==> src/rtl/instr_encoder.sv <==
// instr_encoder: assembles a 32-bit instruction word from a decoded
// instruction class plus its fields, tags it with a sequential word address,
// and queues the pair in a small FIFO for the instruction-memory loader.
// Field placement mirrors the decoder's extraction, so decoding a produced
// word returns the same fields.
//
// Ports:
//   clk, rst_n             clock, asynchronous active-low reset
//   in_valid / in_ready    request handshake (in_ready = FIFO not full)
//   op_type                0=R 1=I 2=LOAD 3=STORE 4=BRANCH 5=JALR 6=LUI
//                          7=AUIPC 8=JAL; 9-15 illegal
//   funct3, funct7         function codes
//   src1, src2, des        rs1, rs2, rd
//   imm12, imm20           raw immediates
//   addr_load, addr_base   reload of the word-address counter
//   out_valid / out_ready  FIFO head handshake
//   out_instr, out_addr    head word and its address (0 when empty)
//   err                    one-cycle pulse after an illegal request is taken
//   instr_count            words popped, wraps at 16 bits
module instr_encoder #(
    parameter int DEPTH  = 2,
    parameter int ADDR_W = 10
) (
    input  logic              clk,
    input  logic              rst_n,
    input  logic              in_valid,
    output logic              in_ready,
    input  logic [3:0]        op_type,
    input  logic [2:0]        funct3,
    input  logic [6:0]        funct7,
    input  logic [4:0]        src1,
    input  logic [4:0]        src2,
    input  logic [4:0]        des,
    input  logic [11:0]       imm12,
    input  logic [19:0]       imm20,
    input  logic              addr_load,
    input  logic [ADDR_W-1:0] addr_base,
    output logic              out_valid,
    input  logic              out_ready,
    output logic [31:0]       out_instr,
    output logic [ADDR_W-1:0] out_addr,
    output logic              err,
    output logic [15:0]       instr_count
);

    localparam int PTR_W = (DEPTH > 1) ? $clog2(DEPTH) : 1;
    localparam int CNT_W = $clog2(DEPTH + 1);

    function automatic logic [31:0] encode(
        input logic [3:0]  op,
        input logic [2:0]  f3,
        input logic [6:0]  f7,
        input logic [4:0]  rs1,
        input logic [4:0]  rs2,
        input logic [4:0]  rd,
        input logic [11:0] i12,
        input logic [19:0] i20
    );
        logic [31:0] w;
        w = 32'd0;
        case (op)
            4'd0: w = {f7, rs2, rs1, f3, rd, 7'b0110011};
            4'd1: w = {i12, rs1, f3, rd, 7'b0010011};
            4'd2: w = {i12, rs1, f3, rd, 7'b0000011};
            4'd3: w = {i12[11:5], rs2, rs1, f3, i12[4:0], 7'b0100011};
            4'd4: w = {i12[11:5], rs2, rs1, f3, i12[4:0], 7'b1100011};
            4'd5: w = {i12, rs1, f3, rd, 7'b1100111};
            4'd6: w = {i20, rd, 7'b0110111};
            4'd7: w = {i20, rd, 7'b0010111};
            4'd8: w = {i20, rd, 7'b1101111};
            default: w = 32'd0;
        endcase
        return w;
    endfunction

    logic [31:0]       instr_mem [DEPTH];
    logic [ADDR_W-1:0] addr_mem  [DEPTH];

    logic [PTR_W-1:0]  wr_ptr_q, wr_ptr_d;
    logic [PTR_W-1:0]  rd_ptr_q, rd_ptr_d;
    logic [CNT_W-1:0]  count_q, count_d;
    logic [ADDR_W-1:0] addr_q, addr_d;
    logic              err_q, err_d;
    logic [15:0]       icnt_q, icnt_d;

    logic              legal;
    logic              accept;
    logic              push;
    logic              pop;
    logic [ADDR_W-1:0] entry_addr;
    logic [31:0]       word;

    assign legal      = (op_type <= 4'd8);
    assign in_ready   = (count_q < CNT_W'(DEPTH));
    assign out_valid  = (count_q != '0);
    assign accept     = in_valid & in_ready;
    assign push       = accept & legal;
    assign pop        = out_valid & out_ready;
    // A same-cycle reload takes effect for the entry being written.
    assign entry_addr = addr_load ? addr_base : addr_q;
    assign word       = encode(op_type, funct3, funct7, src1, src2, des, imm12, imm20);

    assign out_instr   = out_valid ? instr_mem[rd_ptr_q] : 32'd0;
    assign out_addr    = out_valid ? addr_mem[rd_ptr_q] : '0;
    assign err         = err_q;
    assign instr_count = icnt_q;

    always_comb begin
        wr_ptr_d = wr_ptr_q;
        rd_ptr_d = rd_ptr_q;
        count_d  = count_q;
        addr_d   = addr_q;
        err_d    = accept & ~legal;
        icnt_d   = icnt_q;

        if (push) begin
            wr_ptr_d = (wr_ptr_q == PTR_W'(DEPTH - 1)) ? '0 : wr_ptr_q + 1'b1;
        end
        if (pop) begin
            rd_ptr_d = (rd_ptr_q == PTR_W'(DEPTH - 1)) ? '0 : rd_ptr_q + 1'b1;
            icnt_d   = icnt_q + 16'd1;
        end
        case ({push, pop})
            2'b10:   count_d = count_q + 1'b1;
            2'b01:   count_d = count_q - 1'b1;
            default: count_d = count_q;
        endcase

        if (push) begin
            addr_d = entry_addr + 1'b1;
        end else if (addr_load) begin
            addr_d = addr_base;
        end
    end

    always_ff @(posedge clk or negedge rst_n) begin
        if (!rst_n) begin
            wr_ptr_q <= '0;
            rd_ptr_q <= '0;
            count_q  <= '0;
            addr_q   <= '0;
            err_q    <= 1'b0;
            icnt_q   <= 16'd0;
        end else begin
            wr_ptr_q <= wr_ptr_d;
            rd_ptr_q <= rd_ptr_d;
            count_q  <= count_d;
            addr_q   <= addr_d;
            err_q    <= err_d;
            icnt_q   <= icnt_d;
        end
    end

    // Storage carries no reset: out_* are masked while the FIFO is empty.
    always_ff @(posedge clk) begin
        if (push) begin
            instr_mem[wr_ptr_q] <= word;
            addr_mem[wr_ptr_q]  <= entry_addr;
        end
    end

endmodule

==> config.mk <==
export PLATFORM = asap7
export DESIGN_NAME = instr_encoder
export DESIGN_NICKNAME = d
export VERILOG_FILES = /design/src/rtl/instr_encoder.sv
export SDC_FILE = /design/constraint.sdc
export NUM_CORES = 1
export LEC_CHECK = 0
export BUFFER_PORTS_ARGS = -buffer_cell BUFx2_ASAP7_75t_R
export CAP_MARGIN = 20
export CORE_MARGIN = 1
export CORE_UTILIZATION = 30
export CORNER = TC
export DETAILED_ROUTE_END_ITERATION = 8
export PLACE_DENSITY_LB_ADDON = 0.3
export SETUP_SLACK_MARGIN = 15.0
export SYNTH_ARGS = -nofsm -noshare
export SYNTH_HDL_FRONTEND = slang
export SYNTH_SLANG_ARGS = --single-unit
==> constraint.sdc <==
# times in ps, capacitances in fF
create_clock -name clk -period 300 [get_ports clk]
set_input_delay 45 -clock clk [delete_from_list [all_inputs] [get_ports clk]]
set_output_delay 45 -clock clk [all_outputs]
set_load 3 [all_outputs]
# --- Yosys cells after proc, flatten, opt, wreduce, memory -nomap -nowiden ---
# Memories as Yosys holds them, arrays and structs flattened.
# Cells that the tools add are included.
totals:
  ff_bits: 31
  inputBits: 76
  mem_count: 2
  ram_bits: 84
mem_list:
  columns: ["name", "words", "width", "read_ports", "rd_ports_with_merged_regs", "wr", "line", "rtl"]
  rows:
  - ["instr_mem", 2, 32, 1, 0, 1, "76", "logic [31:0] instr_mem [DEPTH];"]
  - ["addr_mem", 2, 10, 1, 0, 1, "77", "logic [ADDR_W-1:0] addr_mem [DEPTH];"]
op_classes:
  order_cmp: 2
  n_reduce_logical: 3
  n_eq_ne: 10
  bitwise: 5
  n_mux: 10
  add_sub_neg: 6
ops:
  columns: ["cell", "count"]
  rows:
  - ["case mux 32 bit (9 select lines)", 1]
  - ["two-way mux 32 bit", 1]
  - ["two-way mux 10 bit", 3]
  - ["adder 16 x 1 -> 16 bit, second input constant", 1]
  - ["equality test 4 x 3 -> 1 bit, second input constant", 4]
  - ["adder 10 x 1 -> 10 bit, second input constant", 1]
  - ["equality test 4 x 2 -> 1 bit, second input constant", 2]
  - ["AND 1 bit", 4]
  - ["equality test 4 x 1 -> 1 bit, second input constant", 1]
  - ["equality test 4 bit, second input constant", 1]
  - ["less-or-equal comparator 4 bit, second input constant", 1]
  - ["zero test 4 bit", 1]
  - ["two-way mux 1 bit", 4]
  - ["case mux 2 bit (2 select lines)", 1]
  - ["nonzero test 2 bit", 2]
  - ["adder 1 bit, second input constant", 2]
  - ["adder 2 x 1 -> 2 bit, second input constant", 1]
  - ["equality test 2 x 1 -> 1 bit, second input constant", 1]
  - ["equality test 2 bit, second input constant", 1]
  - ["less-than comparator 2 bit, second input constant", 1]
  - ["subtractor 2 x 1 -> 2 bit, second input constant", 1]
  - ["NOT 1 bit", 1]

# --- Depth between registers and ports, before layout ---
# Gate-level depths: netlist of run 1.
logic_depth:
  ltp_word: 5
  depth_mapped: 7
  mapped_depth_nobuf: 5

# --- Worst setup path before layout of run 1 ---
# No wires, ideal clock.
synth_path:
  path_kind: "reg2reg"
  startpoint: "register icnt_q[2] (netlist: instr_count[2])"
  endpoint: "register icnt_q[15] (netlist: instr_count[15])"
  slack_ps: -31.9
  stages_incl_launch_ff: 6
  path_buffers: 0
  t_arrival_ps: 304.1
  period_less_slack_ps: 331.9
  path_cell_list: "DFFASRHQNx1 OR5x1 OR4x2 OR4x2 OR5x1 XNOR2x1"
synth_between:
  elab_chain_cells: 1
synth_lines:
  columns: ["element", "line", "rtl"]
  rows:
  - ["start, declared", "84", "logic [15:0] icnt_q, icnt_d;"]
  - ["start signal, assigned", "150", "icnt_q <= icnt_d;"]
  - ["adder 16 x 1 -> 16 bit", "121", "icnt_d = icnt_q + 16'd1;"]
# No other way between the ends.
# A chain may end at the register's enable or synchronous reset.

# --- Worst setup path in the final report of run 1 ---
layout_path:
  startpoint: "register rd_ptr_q"
  endpoint: "output out_addr[7]"
layout_between:
  elab_chain_cells: 2
layout_lines:
  columns: ["element", "line", "rtl"]
  rows:
  - ["start, declared", "80", "logic [PTR_W-1:0] rd_ptr_q, rd_ptr_d;"]
  - ["start signal, assigned", "146", "rd_ptr_q <= rd_ptr_d;"]
  - ["memory (2 x 10 bit)", null, null]
  - ["two-way mux 10 bit", "104", "assign out_addr = out_valid ? addr_mem[rd_ptr_q] : '0;"]
  - ["end, declared", "41", "output logic [ADDR_W-1:0] out_addr,"]
# No other way between the ends.

==> results of run 1 <==
## metal layers
metal | share of wire | vias to the layer above | track usage | wire length [um]
M1 | - | 2394 | - | -
M2 | 0.44 | 3392 | 0.1675 | 872
M7 | 0 | - | 0 | 0
M4 | 0.088 | 65 | 0.02887 | 174
M3 | 0.45 | 308 | 0.1248 | 883
M5 | 0.024 | 0 | 0.01739 | 47
M6 | 0 | 0 | 0 | 0
## cell families (layout without fill, tap and decap cells)
| family | after synthesis | count (layout) | share of synthesized area |
|---|---|---|---|
| XOR/XNOR | 26 | 26 | 0.05102 |
| buffers and inverters | 107 | 280 | 0.07104 |
| AO/OA/AOI/OAI | 176 | 176 | 0.2452 |
| AND/OR/NAND/NOR | 185 | 185 | 0.1989 |
| flip-flops | 113 | 113 | 0.4333 |
| other | 1 | 31 | 0.0005314 |
## per-stage QoR
step | utilization | hold WS, ps | setup TNS (ps) | setup slack (ps) | instances
after CTS | 0.3962 | 0.4587 | -585.0 | -17.77 | 929
after global placement | 0.3551 | 50.90 | -5.658 | -5.658 | 881
after global routing | 0.4001 | 2.775 | -1015 | -26.15 | 933
after floorplan | - | 23.84 | -234.4 | -27.52 | 638
final | 0.4001 | 8.534 | -513.1 | -15.65 | 933
after detailed placement | 0.3551 | 50.86 | -6.395 | -6.395 | 881
## layout by cell type (no fill, tap or decap), types with 10 or more instances in the layout
master,synthesis,final
NAND2x1,133,129
AO222x2,12,12
XNOR2x2,18,18
NOR2x1,14,11
INVx1,67,66
BUFx2,40,102
OA21x2,82,82
DFFASRHQNx1,31,31
OR3x1,11,10
TIEHIx1,1,31
DFFHQNx1,82,82
OA211x2,42,42
BUFx6f,0,47
BUFx3,0,24
BUFx10,0,20
## worst register-to-register path, stage by stage, from the launching register on
cell,delay [ps]
DFFASRHQNx1,59
OR5x1,53
OR4x2,48
OR4x2,55
OR5x1,53
XNOR2x1,14
## registers in the layout (all words and copies together) (netlist names)
signal       cells
err              1
instr_mem       62
count_q          2
rd_ptr_q         1
instr_count     16
addr_q          10
addr_mem        20
wr_ptr_q         1
## worst paths after layout
check,end,start,depth (start not counted),slack [ps]
max in group asynchronous,addr_q[4],rst_n,4,214
min in group asynchronous,addr_q[2],rst_n,3,10
hold / removal,instr_mem[1][16],imm20[4],3,9
hold reg to reg,instr_mem[1][1],instr_mem[1][1],1,51
setup reg to reg,instr_count[15],instr_count[0],5,-3
setup / recovery,out_addr[7],rd_ptr_q,5,-16
## report_power, final
part	leakage, nW	internal (W)	switching [W]
clock network	7.75	0.000340	0.000197
logic	59.4	0.000891	0.000674
registers	24.2	0.000792	0.000151
total	91.4	0.00202	0.00102
## area by class of cell
class / count / area, um^2
clock buffers: 26 / 4.913
clock inverters: 6 / 0.4811
fillers: 1364 / 163.3
inverters: 67 / 3.003
multi-input cells: 387 / 41.23
flip-flops and latches: 113 / 35.66
well taps: 122 / 3.558
tie cells: 31 / 1.356
repair buffers: 181 / 18.68
## cell usage after synthesis, drive strengths merged
cell type	number
OR2	4
AND3	7
AND2	8
AOI211	1
DFFASRHQN	31
AND4	1
OA211	42
OAI21	5
AOI221	1
XOR2	6
NAND2	133
INV	67
BUF	40
OA21	82
OR4	4
XNOR2	20
OAI22	1
OR3	11
DFFHQN	82
AOI22	2
AO21	9
AO32	9
AO222	12
AND5	1
NOR2	14
OA31	1
TIEHI	1
OR5	2
AO22	5
AOI21	6
## repair_timing
item,in CTS,in global routing
endpoints found under the setup margin,50,93
setup buffers,6,1
hold buffers,5,1
pin swaps,7,5
gates resized for setup,123,16
endpoints found under the hold margin,34,1
gates cloned,5,2
==> results by group, run 1 <==
Run status
  – Status: finished, violations left
  – Failing checks: setup timing

Finish
  – Design Area, Final: 108.9 um^2
  – N_diodes: 0
  – Total Nets Final: ~900
  – Syn-to-layout area delta: 32.29%
  – Share of layout cells above drive strength 1: 0.4895

Setup path
  – WP data arrival: about 270 ps
  – Setup CP Type: reg2out
  – Crit-path cells: BUFx6f, BUFx12f, NAND2x1, OA211x2, BUFx6f
  – Worst Path Max Fanout: 19
  – Setup crit end kind: output port
  – Critical-path top delay cell: DFFASRHQNx1
  – CP required: between 200 and 300 ps
  – Crit path launch type: flip-flop
  – CP top delay family: buffers and inverters
  – Critical Path Max Stage Delay: between 50 and 60 ps
  – Cell mode on critical path: BUFx6f
  – Buf+Inv Stages, Crit Path: 3

CTS
  – Htree depth: 4
  – Clock-pin slew on the worst setup and hold paths: 14 ps
  – CTS tree: built
  – Clk buf depth: 2
  – Root Buffer: BUFx4
  – Num CTS Buffers: 17
  – Worst-Skew Late Latency: about 84 ps
  – # clock sinks: between 100 and 150

Floorplanning
  – Starting Density: 0.3024
  – Die Ht: around 19 um
  – # IOs: between 100 and 150
  – Row count: 61
  – Die area: roughly 340 um^2
  – Core outline area: ~270 um^2
  – Die W: between 15 and 20 um

STA
  – Crit path time final: 315.7 ps
  – Clock skew: roughly 5.6 ps
  – Worst-Margin Slew: around 130 ps
  – Endpoints failing setup: 43
  – RSZ-0062 raised after global routing: true
  – Final Max Tran Viols: 0
  – Final worst-path cycle share: 1.052
  – Peak Freq: 3168 MHz
  – Final WS setup: -15.65 ps
  – Final Hold Vio Count: 0
  – Rel. slew slack: 0.6048

Drt
  – Drt initial violations: approximately 130
  – Final wirelength: a little under 2000 um
  – Post-DR wirelength/cell: ~2.1 um
  – DRC Markers: 0
  – TritonRoute pass-1 iters: 3
  – Drt via density: approximately 6.6
  – DR vias: around 6.2k
  – Routed Antenna Nets: 0

Place
  – GP Congestion: ~0.53
  – Placed wire-length estimate: around 1300 um
  – PortBufs: about 140
  – Placement Cell Area: roughly 97 um^2

Synthesis
  – Synth top area cells: DFFHQNx1 29%, DFFASRHQNx1 14%, NAND2x1 14%
  – Register area share after synthesis: 0.4333
  – Netlist Area Pre-Place: slightly above 80 um^2
  – Netlist cell types: 32
  – Post-Syn Area per Cell: around 0.14 um^2
  – Yosys warns: 1
  – Synth area leader: DFFHQNx1
  – Post-Synthesis Cells: a little over 600
  – Yosys top cell area share: 0.2905
  – Seq cells post-synth: about 110

Global routing
  – Tot GR Track Use: 0.06858
  – Gr ovfl total: 0
  – Largest net degree at the start of global routing: 60
  – First-pass GRT wire length: 2947 um
  – Vias in the first global route: 5585

Hold path
  – HP Class: in2reg

Power
  – Maximum VDD drop: around 8600 uV
  – PD cells: around 28000 nW/um^2
  – Lkg Pwr: roughly 91 nW
  – Total chip power: 0.003046 W

Job
  – Max Cap Viol: 0
No activity file was read; power rests on OpenSTA's default activity.
==> run 2: changes to the inputs <==
--- a/config.mk
+++ b/config.mk
@@ -5,6 +5,7 @@
 export SDC_FILE = /design/constraint.sdc
 export NUM_CORES = 1
 export LEC_CHECK = 0
+export ABC_AREA = 1
 export BUFFER_PORTS_ARGS = -buffer_cell BUFx2_ASAP7_75t_R
 export CAP_MARGIN = 20
 export CORE_MARGIN = 1
@@ -12,7 +13,7 @@
 export CORNER = TC
 export DETAILED_ROUTE_END_ITERATION = 8
 export PLACE_DENSITY_LB_ADDON = 0.3
-export SETUP_SLACK_MARGIN = 15.0
+export SETUP_SLACK_MARGIN = 10.0
 export SYNTH_ARGS = -nofsm -noshare
 export SYNTH_HDL_FRONTEND = slang
 export SYNTH_SLANG_ARGS = --single-unit
==> results by group, run 2 <==
Run status
  – Status: finished, violations left
  – Failing checks: setup timing

Synthesis
  – Main synth FF type: DFFHQNx1
  – Netlist cell types: 32 (unchanged)
  – Synth area leader: DFFHQNx1
  – Yosys top cell area share: 0.2661 (-0.02442)
  – Synth top area cells: DFFHQNx1 27%, DFFASRHQNx1 13%, OAI21x1 9.9%
  – Yosys warns: 1 (unchanged)
  – Register area share after synthesis: 0.3969 (-0.03642)
  – Asr flop ratio synth: 0.2743 (unchanged)
  – Synth cell count leaders: 90 x NOR2x1, 86 x INVx1, 82 x DFFHQNx1
  – Post-Synthesis Cells: 680 (+12%)
  – Netlist Area Pre-Place: 89.86 um^2 (+9.2%)
  – Seq cells post-synth: 113 (unchanged)
  – Most numerous cell in the Yosys netlist: NOR2x1
  – Post-Syn Area per Cell: 0.1321 um^2 (-2.4%)

CTS
  – Htree depth: 4 (unchanged)
  – Clock-pin slew on the worst setup and hold paths: 15 ps (about the same)
  – Num CTS Buffers: 17 (unchanged)
  – Worst-Skew Late Latency: 84 ps (about the same)
  – Root Buffer: BUFx4
  – Clk buf depth: 2 (unchanged)
  – CTS tree: built
  – # clock sinks: 113 (unchanged)

STA
  – Final WS setup: -34.51 ps (-18.86 ps)
  – Crit path time final: 334.5 ps (+18.86 ps)
  – Final Hold Vio Count: 0 (unchanged)
  – Hold slack: 0.6539 ps (-7.880 ps)
  – Worst-Margin Slew: 142.2 ps (+15.75 ps)
  – Peak Freq: 2989 MHz (-5.6%)
  – Rel. slew slack: 0.5555 (-0.04921)
  – Final worst-path cycle share: 1.115 (+0.06285)
  – Endpoints failing setup: 42 (-2.3%)
  – RSZ-0062 raised after global routing: true
  – Clock skew: 4.853 ps (-0.7727 ps)
  – Final Max Tran Viols: 0 (unchanged)

Power
  – PD cells: 25130 nW/um^2 (-10%)
  – Switching share of power: 0.3607 (+0.02521)
  – Maximum VDD drop: 7027 uV (-18%)
  – Internal power: 0.001874 W (-7.4%)
  – Total chip power: 0.002931 W (-3.8%)
  – Combinational Power Share: 0.477 (-0.037)
  – Switching pwr: 0.001057 W (+3.5%)
  – Clk network pwr share: 0.222 (+0.045)
  – Sequential group share of total power: 0.301 (-0.009)
  – Lkg Pwr: 97.38 nW (+6.6%)

Floorplanning
  – Die area: 372.7 um^2 (+8.2%)
  – Core outline area: 293.9 um^2 (+8.0%)
  – Starting Density: 0.3057 (+0.003284)
  – # IOs: 137 (unchanged)
  – Row count: 63 (+3.3%)
  – Die Ht: 19.31 um (+4.0%)
  – Die W: 19.31 um (+4.0%)

Place
  – Placement Cell Area: 104.1 um^2 (+7.7%)
  – Pre-CTS setup slack: 12.82 ps (+19.22 ps)
  – PortBufs: 136 (unchanged)
  – Dpl cells: 959 (+8.9%)
  – GP Congestion: 0.5376 (+1.7%)
  – Placed wire-length estimate: 1423 um (+9.4%)

Finish
  – Share of layout cells above drive strength 1: 0.3631 (-0.1264)
  – Total Nets Final: 980 (+12%)
  – Commonest non-fill, non-tap cell in the layout: BUFx2
  – Syn-to-layout area delta: 29.79%
  – Largest register FFs: 62 (unchanged)
  – Design Area, Final: 116.6 um^2 (+7.1%)
  – Most frequent cells in the layout: 137 x BUFx2, 90 x NOR2x1, 83 x INVx1, 82 x DFFHQNx1, 76 x OAI21x1
  – N_diodes: 0 (unchanged)
  – Post-route insts no fill: 1043 (+12%)
  – Biggest register: instr_mem

Drt
  – Final wirelength: 1994 um (+0.81%)
  – DR vias: 6407 (+4.0%)
  – TritonRoute pass-1 iters: 4 (+1)
  – Routed Antenna Nets: 0 (unchanged)
  – Post-DR wirelength/cell: 1.912 um (-9.8%)
  – Drt initial violations: 109 (-19%)
  – DRC Markers: 0 (unchanged)
  – Drt via density: 6.143 (-6.9%)

Setup path
  – Worst Path Max Fanout: 5 (-14)
  – Critical Path Max Stage Delay: 69 ps (+11 ps)
  – Setup CP Type: reg2out
  – FF-to-FF setup slack: 23 ps (+26 ps)
  – Crit path launch type: flip-flop
  – Crit-path cells: NAND2x2, INVx4, BUFx6f, AO21x1, AOI21x1, BUFx3
  – WP data arrival: 290 ps (+19 ps)
  – Critical-path top delay cell: DFFASRHQNx1
  – CP required: 255 ps (about the same)
  – Setup crit end kind: output port

Global routing
  – Gr ovfl total: 0 (unchanged)
  – Tot GR Track Use: 0.06632 (-0.002265)
  – Vias in the first global route: 6243 (+12%)
  – First-pass GRT wire length: 3073 um (+4.3%)
  – Largest net degree at the start of global routing: 45 (-25%)

Hold path
  – HP Class: in2async

Job
  – Max Cap Viol: 0 (unchanged)
[run 2: power by group through the flow]
stage,registers [W],logic [W],clock network [W]
after floorplan,0.000891,0.000962,0
after global placement,0.000898,0.00124,0
after detailed placement,0.000899,0.00124,0
after CTS,0.000883,0.00140,0.000659
after global routing,0.000893,0.00147,0.000674
final,0.000882,0.00140,0.000651
[run 2: critical path, delay by kind of cell (launching register included)]
kind | cells | cell delay, ps
flip-flops | 1 | 69
buffers and inverters | 3 | 64
AO/OA/AOI/OAI | 2 | 41
AND/OR/NAND/NOR | 1 | 29
[run 2: final timing paths]
| kind | start | endpoint | cells after the start |
|---|---|---|---|
| worst max-delay path | count_q[1] | out_instr[28] | 6 |
| worst min-delay path | rst_n | addr_q[7] | 2 |
| worst max register to register | count_q[0] | instr_count[15] | 7 |
| worst min register to register | instr_mem[1][25] | instr_mem[1][25] | 1 |
| max in group asynchronous | rst_n | wr_ptr_q | 2 |
| min in group clk | addr_base[9] | addr_q[9] | 4 |
[run 2: kinds of logic after synthesis]
logic type      Yosys count  synth area share
buf+inv                 125           0.08097
xor+xnor                 21           0.03764
other cells               1         0.0004868
simple gates            164            0.1738
compound gates          256            0.3102
flops                   113            0.3969
[run 2: through the flow]
stage / TNS, ps / util
2_1_floorplan: 0 / -
3_3_place_gp: 0 / 0.3542
3_5_place_dp: 0 / 0.3542
4_1_cts: -1325 / 0.3922
5_1_grt: -1811 / 0.3968
6_report: -1234 / 0.3968
[run 2: final cells by class]
class                      instances  area, um^2
inverter                          88       3.951
multi-input combinational        441       46.87
tie                               31       1.356
clock inverter                     9      0.8748
tap                              126       3.674
timing repair buffer             212       18.47
clock buffer                      23       5.759
sequential                       113       35.66
fill                            1475       177.3
[run 2: routing by layer]
metal | vias up | track usage | wire length, um
M1 | 2628 | - | -
M2 | 3456 | 0.1463 | 833
M3 | 238 | 0.1282 | 939
M4 | 85 | 0.02756 | 140
M5 | 0 | 0.02347 | 81
M6 | 0 | 0 | 0
M7 | - | 0 | 0
[run 2: repair_timing]
action / CTS / global route
setup buffers: 4 / 1
resized for setup: 70 / 10
hold buffers: 32 / 12
pin swaps: 1 / 2
setup endpoints to repair: 43 / 54
endpoints found under the hold margin: 68 / 17
cloned: 1 / 2
==> run 3: changes to the inputs <==
==> constraint.sdc (replaced) <==
# times in ps, capacitances in fF
create_clock -name clk -period 280 [get_ports clk]
set_input_delay 42 -clock clk [delete_from_list [all_inputs] [get_ports clk]]
set_output_delay 42 -clock clk [all_outputs]
set_load 3 [all_outputs]
==> results by group, run 3 (synthesis results as in run 2) <==
STA
  – Rel. slew slack: 0.6064 (+0.05090)
  – Final Max Tran Viols: 0 (unchanged)
  – RSZ-0062 raised after global routing: true
  – Endpoints failing setup: 43 (+2.4%)
  – Peak Freq: ~3000 MHz
  – Hold slack: 3.391 ps (+2.737 ps)
  – Total negative slack: -1919 ps (-685.7 ps)
  – Final worst-path cycle share: 1.186
  – Final WS setup: -52.15 ps (-17.64 ps)
  – Crit path time final: ~330 ps
  – Worst-Margin Slew: 125.9 ps (-16.29 ps)
  – Final Hold Vio Count: 0 (unchanged)
  – Clock skew: 4.836 ps (-0.01663 ps)

Finish
  – Layout Utilization: 0.4212 (+0.02441)
  – Most frequent cells in the layout: 157 x BUFx2, 83 x INVx1, 82 x DFFHQNx1, 81 x NOR2x1, 76 x OAI21x1
  – Biggest register: instr_mem
  – Commonest non-fill, non-tap cell in the layout: BUFx2
  – Share of layout cells above drive strength 1: 0.4107 (+0.04759)
  – Total Nets Final: 1032 (+5.3%)
  – N_diodes: 0 (unchanged)
  – Post-route insts no fill: 1095 (+5.0%)
  – Largest register FFs: 62 (unchanged)
  – Syn-to-layout area delta: 37.77%

Setup path
  – CP required: 238 ps (-17 ps)
  – Critical Path Max Stage Delay: 70 ps (about the same)
  – Crit path launch type: flip-flop
  – Crit-path cells: NAND2x2, INVx3, BUFx12f, AO21x1, AOI21x1, BUFx3
  – Worst Path Max Fanout: 19 (+14)
  – Setup CP Type: reg2out
  – WP data arrival: 290 ps (about the same)
  – Setup crit end kind: output port
  – Critical-path top delay cell: DFFASRHQNx1

Power
  – Switching pwr: 0.001160 W (+9.7%)
  – Sequential group share of total power: 0.298 (-0.003)
  – Maximum VDD drop: 6816 uV (-3.0%)
  – Lkg Pwr: 109.8 nW (+13%)
  – Combinational Power Share: 0.498 (+0.021)
  – Switching share of power: 0.3638 (+0.003133)
  – Clk network pwr share: 0.203 (-0.019)
  – PD cells: 25750 nW/um^2 (+2.5%)
  – Total chip power: 0.003188 W (+8.8%)
  – Internal power: 0.002028 W (+8.2%)

Place
  – Dpl cells: 967 (+0.83%)
  – GP Congestion: 0.5299 (-1.4%)
  – Placed wire-length estimate: 1464 um (+2.9%)
  – PortBufs: 136 (unchanged)

Floorplanning
  – Die area: 372.7 um^2 (unchanged)
  – Row count: 63 (unchanged)
  – # IOs: 137 (unchanged)
  – Core outline area: 293.9 um^2 (unchanged)
  – Die Ht: 19.31 um (unchanged)
  – Starting Density: 0.3057 (unchanged)
  – Die W: 19.31 um (unchanged)

Drt
  – DRC Markers: 0 (unchanged)
  – Post-DR wirelength/cell: 1.900 um (-0.64%)
  – TritonRoute pass-1 iters: 4 (unchanged)
  – DR vias: 6695 (+4.5%)
  – Drt initial violations: 80 (-27%)
  – Final wirelength: 2080 um (+4.3%)
  – Routed Antenna Nets: 0 (unchanged)
  – Drt via density: 6.114 (-0.47%)

Run status
  – Status: finished, violations left
  – Failing checks: setup timing

CTS
  – Root Buffer: BUFx4
  – Clock-pin slew on the worst setup and hold paths: 15 ps (about the same)
  – Htree depth: 4 (unchanged)
  – Num CTS Buffers: 17 (unchanged)
  – Clk buf depth: 2 (unchanged)
  – CTS tree: built
  – Worst-Skew Late Latency: 84 ps (about the same)
  – # clock sinks: 113 (unchanged)

Hold path
  – HP Class: in2reg

Global routing
  – First-pass GRT wire length: 3076 um (about the same)
  – Tot GR Track Use: 0.06602 (-0.0002996)
  – Largest net degree at the start of global routing: 43 (-4.4%)
  – Gr ovfl total: 0 (unchanged)
  – Vias in the first global route: 6266 (+0.37%)

Job
  – Max Cap Viol: 0 (unchanged)
## run 3: through the flow
step | area, um^2 | setup WS (ps)
floorplan | 91.20 | 9.030
global placement | 105.0 | 10.54
detailed placement | 105.0 | 8.350
CTS | 117.3 | -52.65
global route | 123.8 | -66.85
finish | 123.8 | -52.15
## run 3: routing by layer
| layer | wire length [um] | global-route usage |
|---|---|---|
| M2 | 839 | 0.1494 |
| M3 | 975 | 0.1257 |
| M4 | 180 | 0.02841 |
| M5 | 85 | 0.02069 |
| M6 | 0 | 0 |
| M7 | 0 | 0 |
## run 3: path summary, 6_finish.rpt
path	endpoint	slack (ps)	from	depth (start not counted)
hold / removal	instr_mem[0][28]	3	imm12[8]	5
setup / recovery	out_instr[28]	-52	count_q[0]	6
hold reg to reg	instr_mem[0][24]	50	instr_mem[0][24]	1
max in group asynchronous	addr_q[0]	189	rst_n	4
min in group asynchronous	addr_q[4]	8	rst_n	3
setup reg to reg	addr_mem[0][6]	2	count_q[1]	9
## run 3: power groups by stage
stage	clock (W)	sequential (W)	combinational, W
floorplan	0	0.000955	0.00103
global placement	0	0.000962	0.00134
detailed placement	0	0.000963	0.00135
CTS	0.000654	0.000947	0.00151
global route	0.000674	0.000963	0.00167
finish	0.000648	0.000952	0.00159
## run 3: final cells by class
class / instances / area [um^2]
fill: 1416 / 170.1
multi-input combinational: 441 / 47.91
sequential: 113 / 35.66
timing repair buffer: 264 / 25.11
clock buffer: 21 / 5.118
inverter: 88 / 3.951
tap: 126 / 3.674
tie: 31 / 1.356
clock inverter: 11 / 1.021
## run 3: timing repair
| action | CTS | global route |
|---|---|---|
| cloned | 0 | 10 |
| setup buffers | 4 | 18 |
| hold endpoints to repair | 81 | 19 |
| gates resized for setup | 69 | 51 |
| pin swaps | 2 | 10 |
| setup endpoints to repair | 43 | 108 |
| hold buffers | 52 | 12 |
## run 3: critical path, delay by kind of cell, from the launching register on
kind | cells | cell delay, ps
AND/OR/NAND/NOR | 1 | 27
AO/OA/AOI/OAI | 2 | 42
flip-flops | 1 | 70
buffers and inverters | 3 | 62
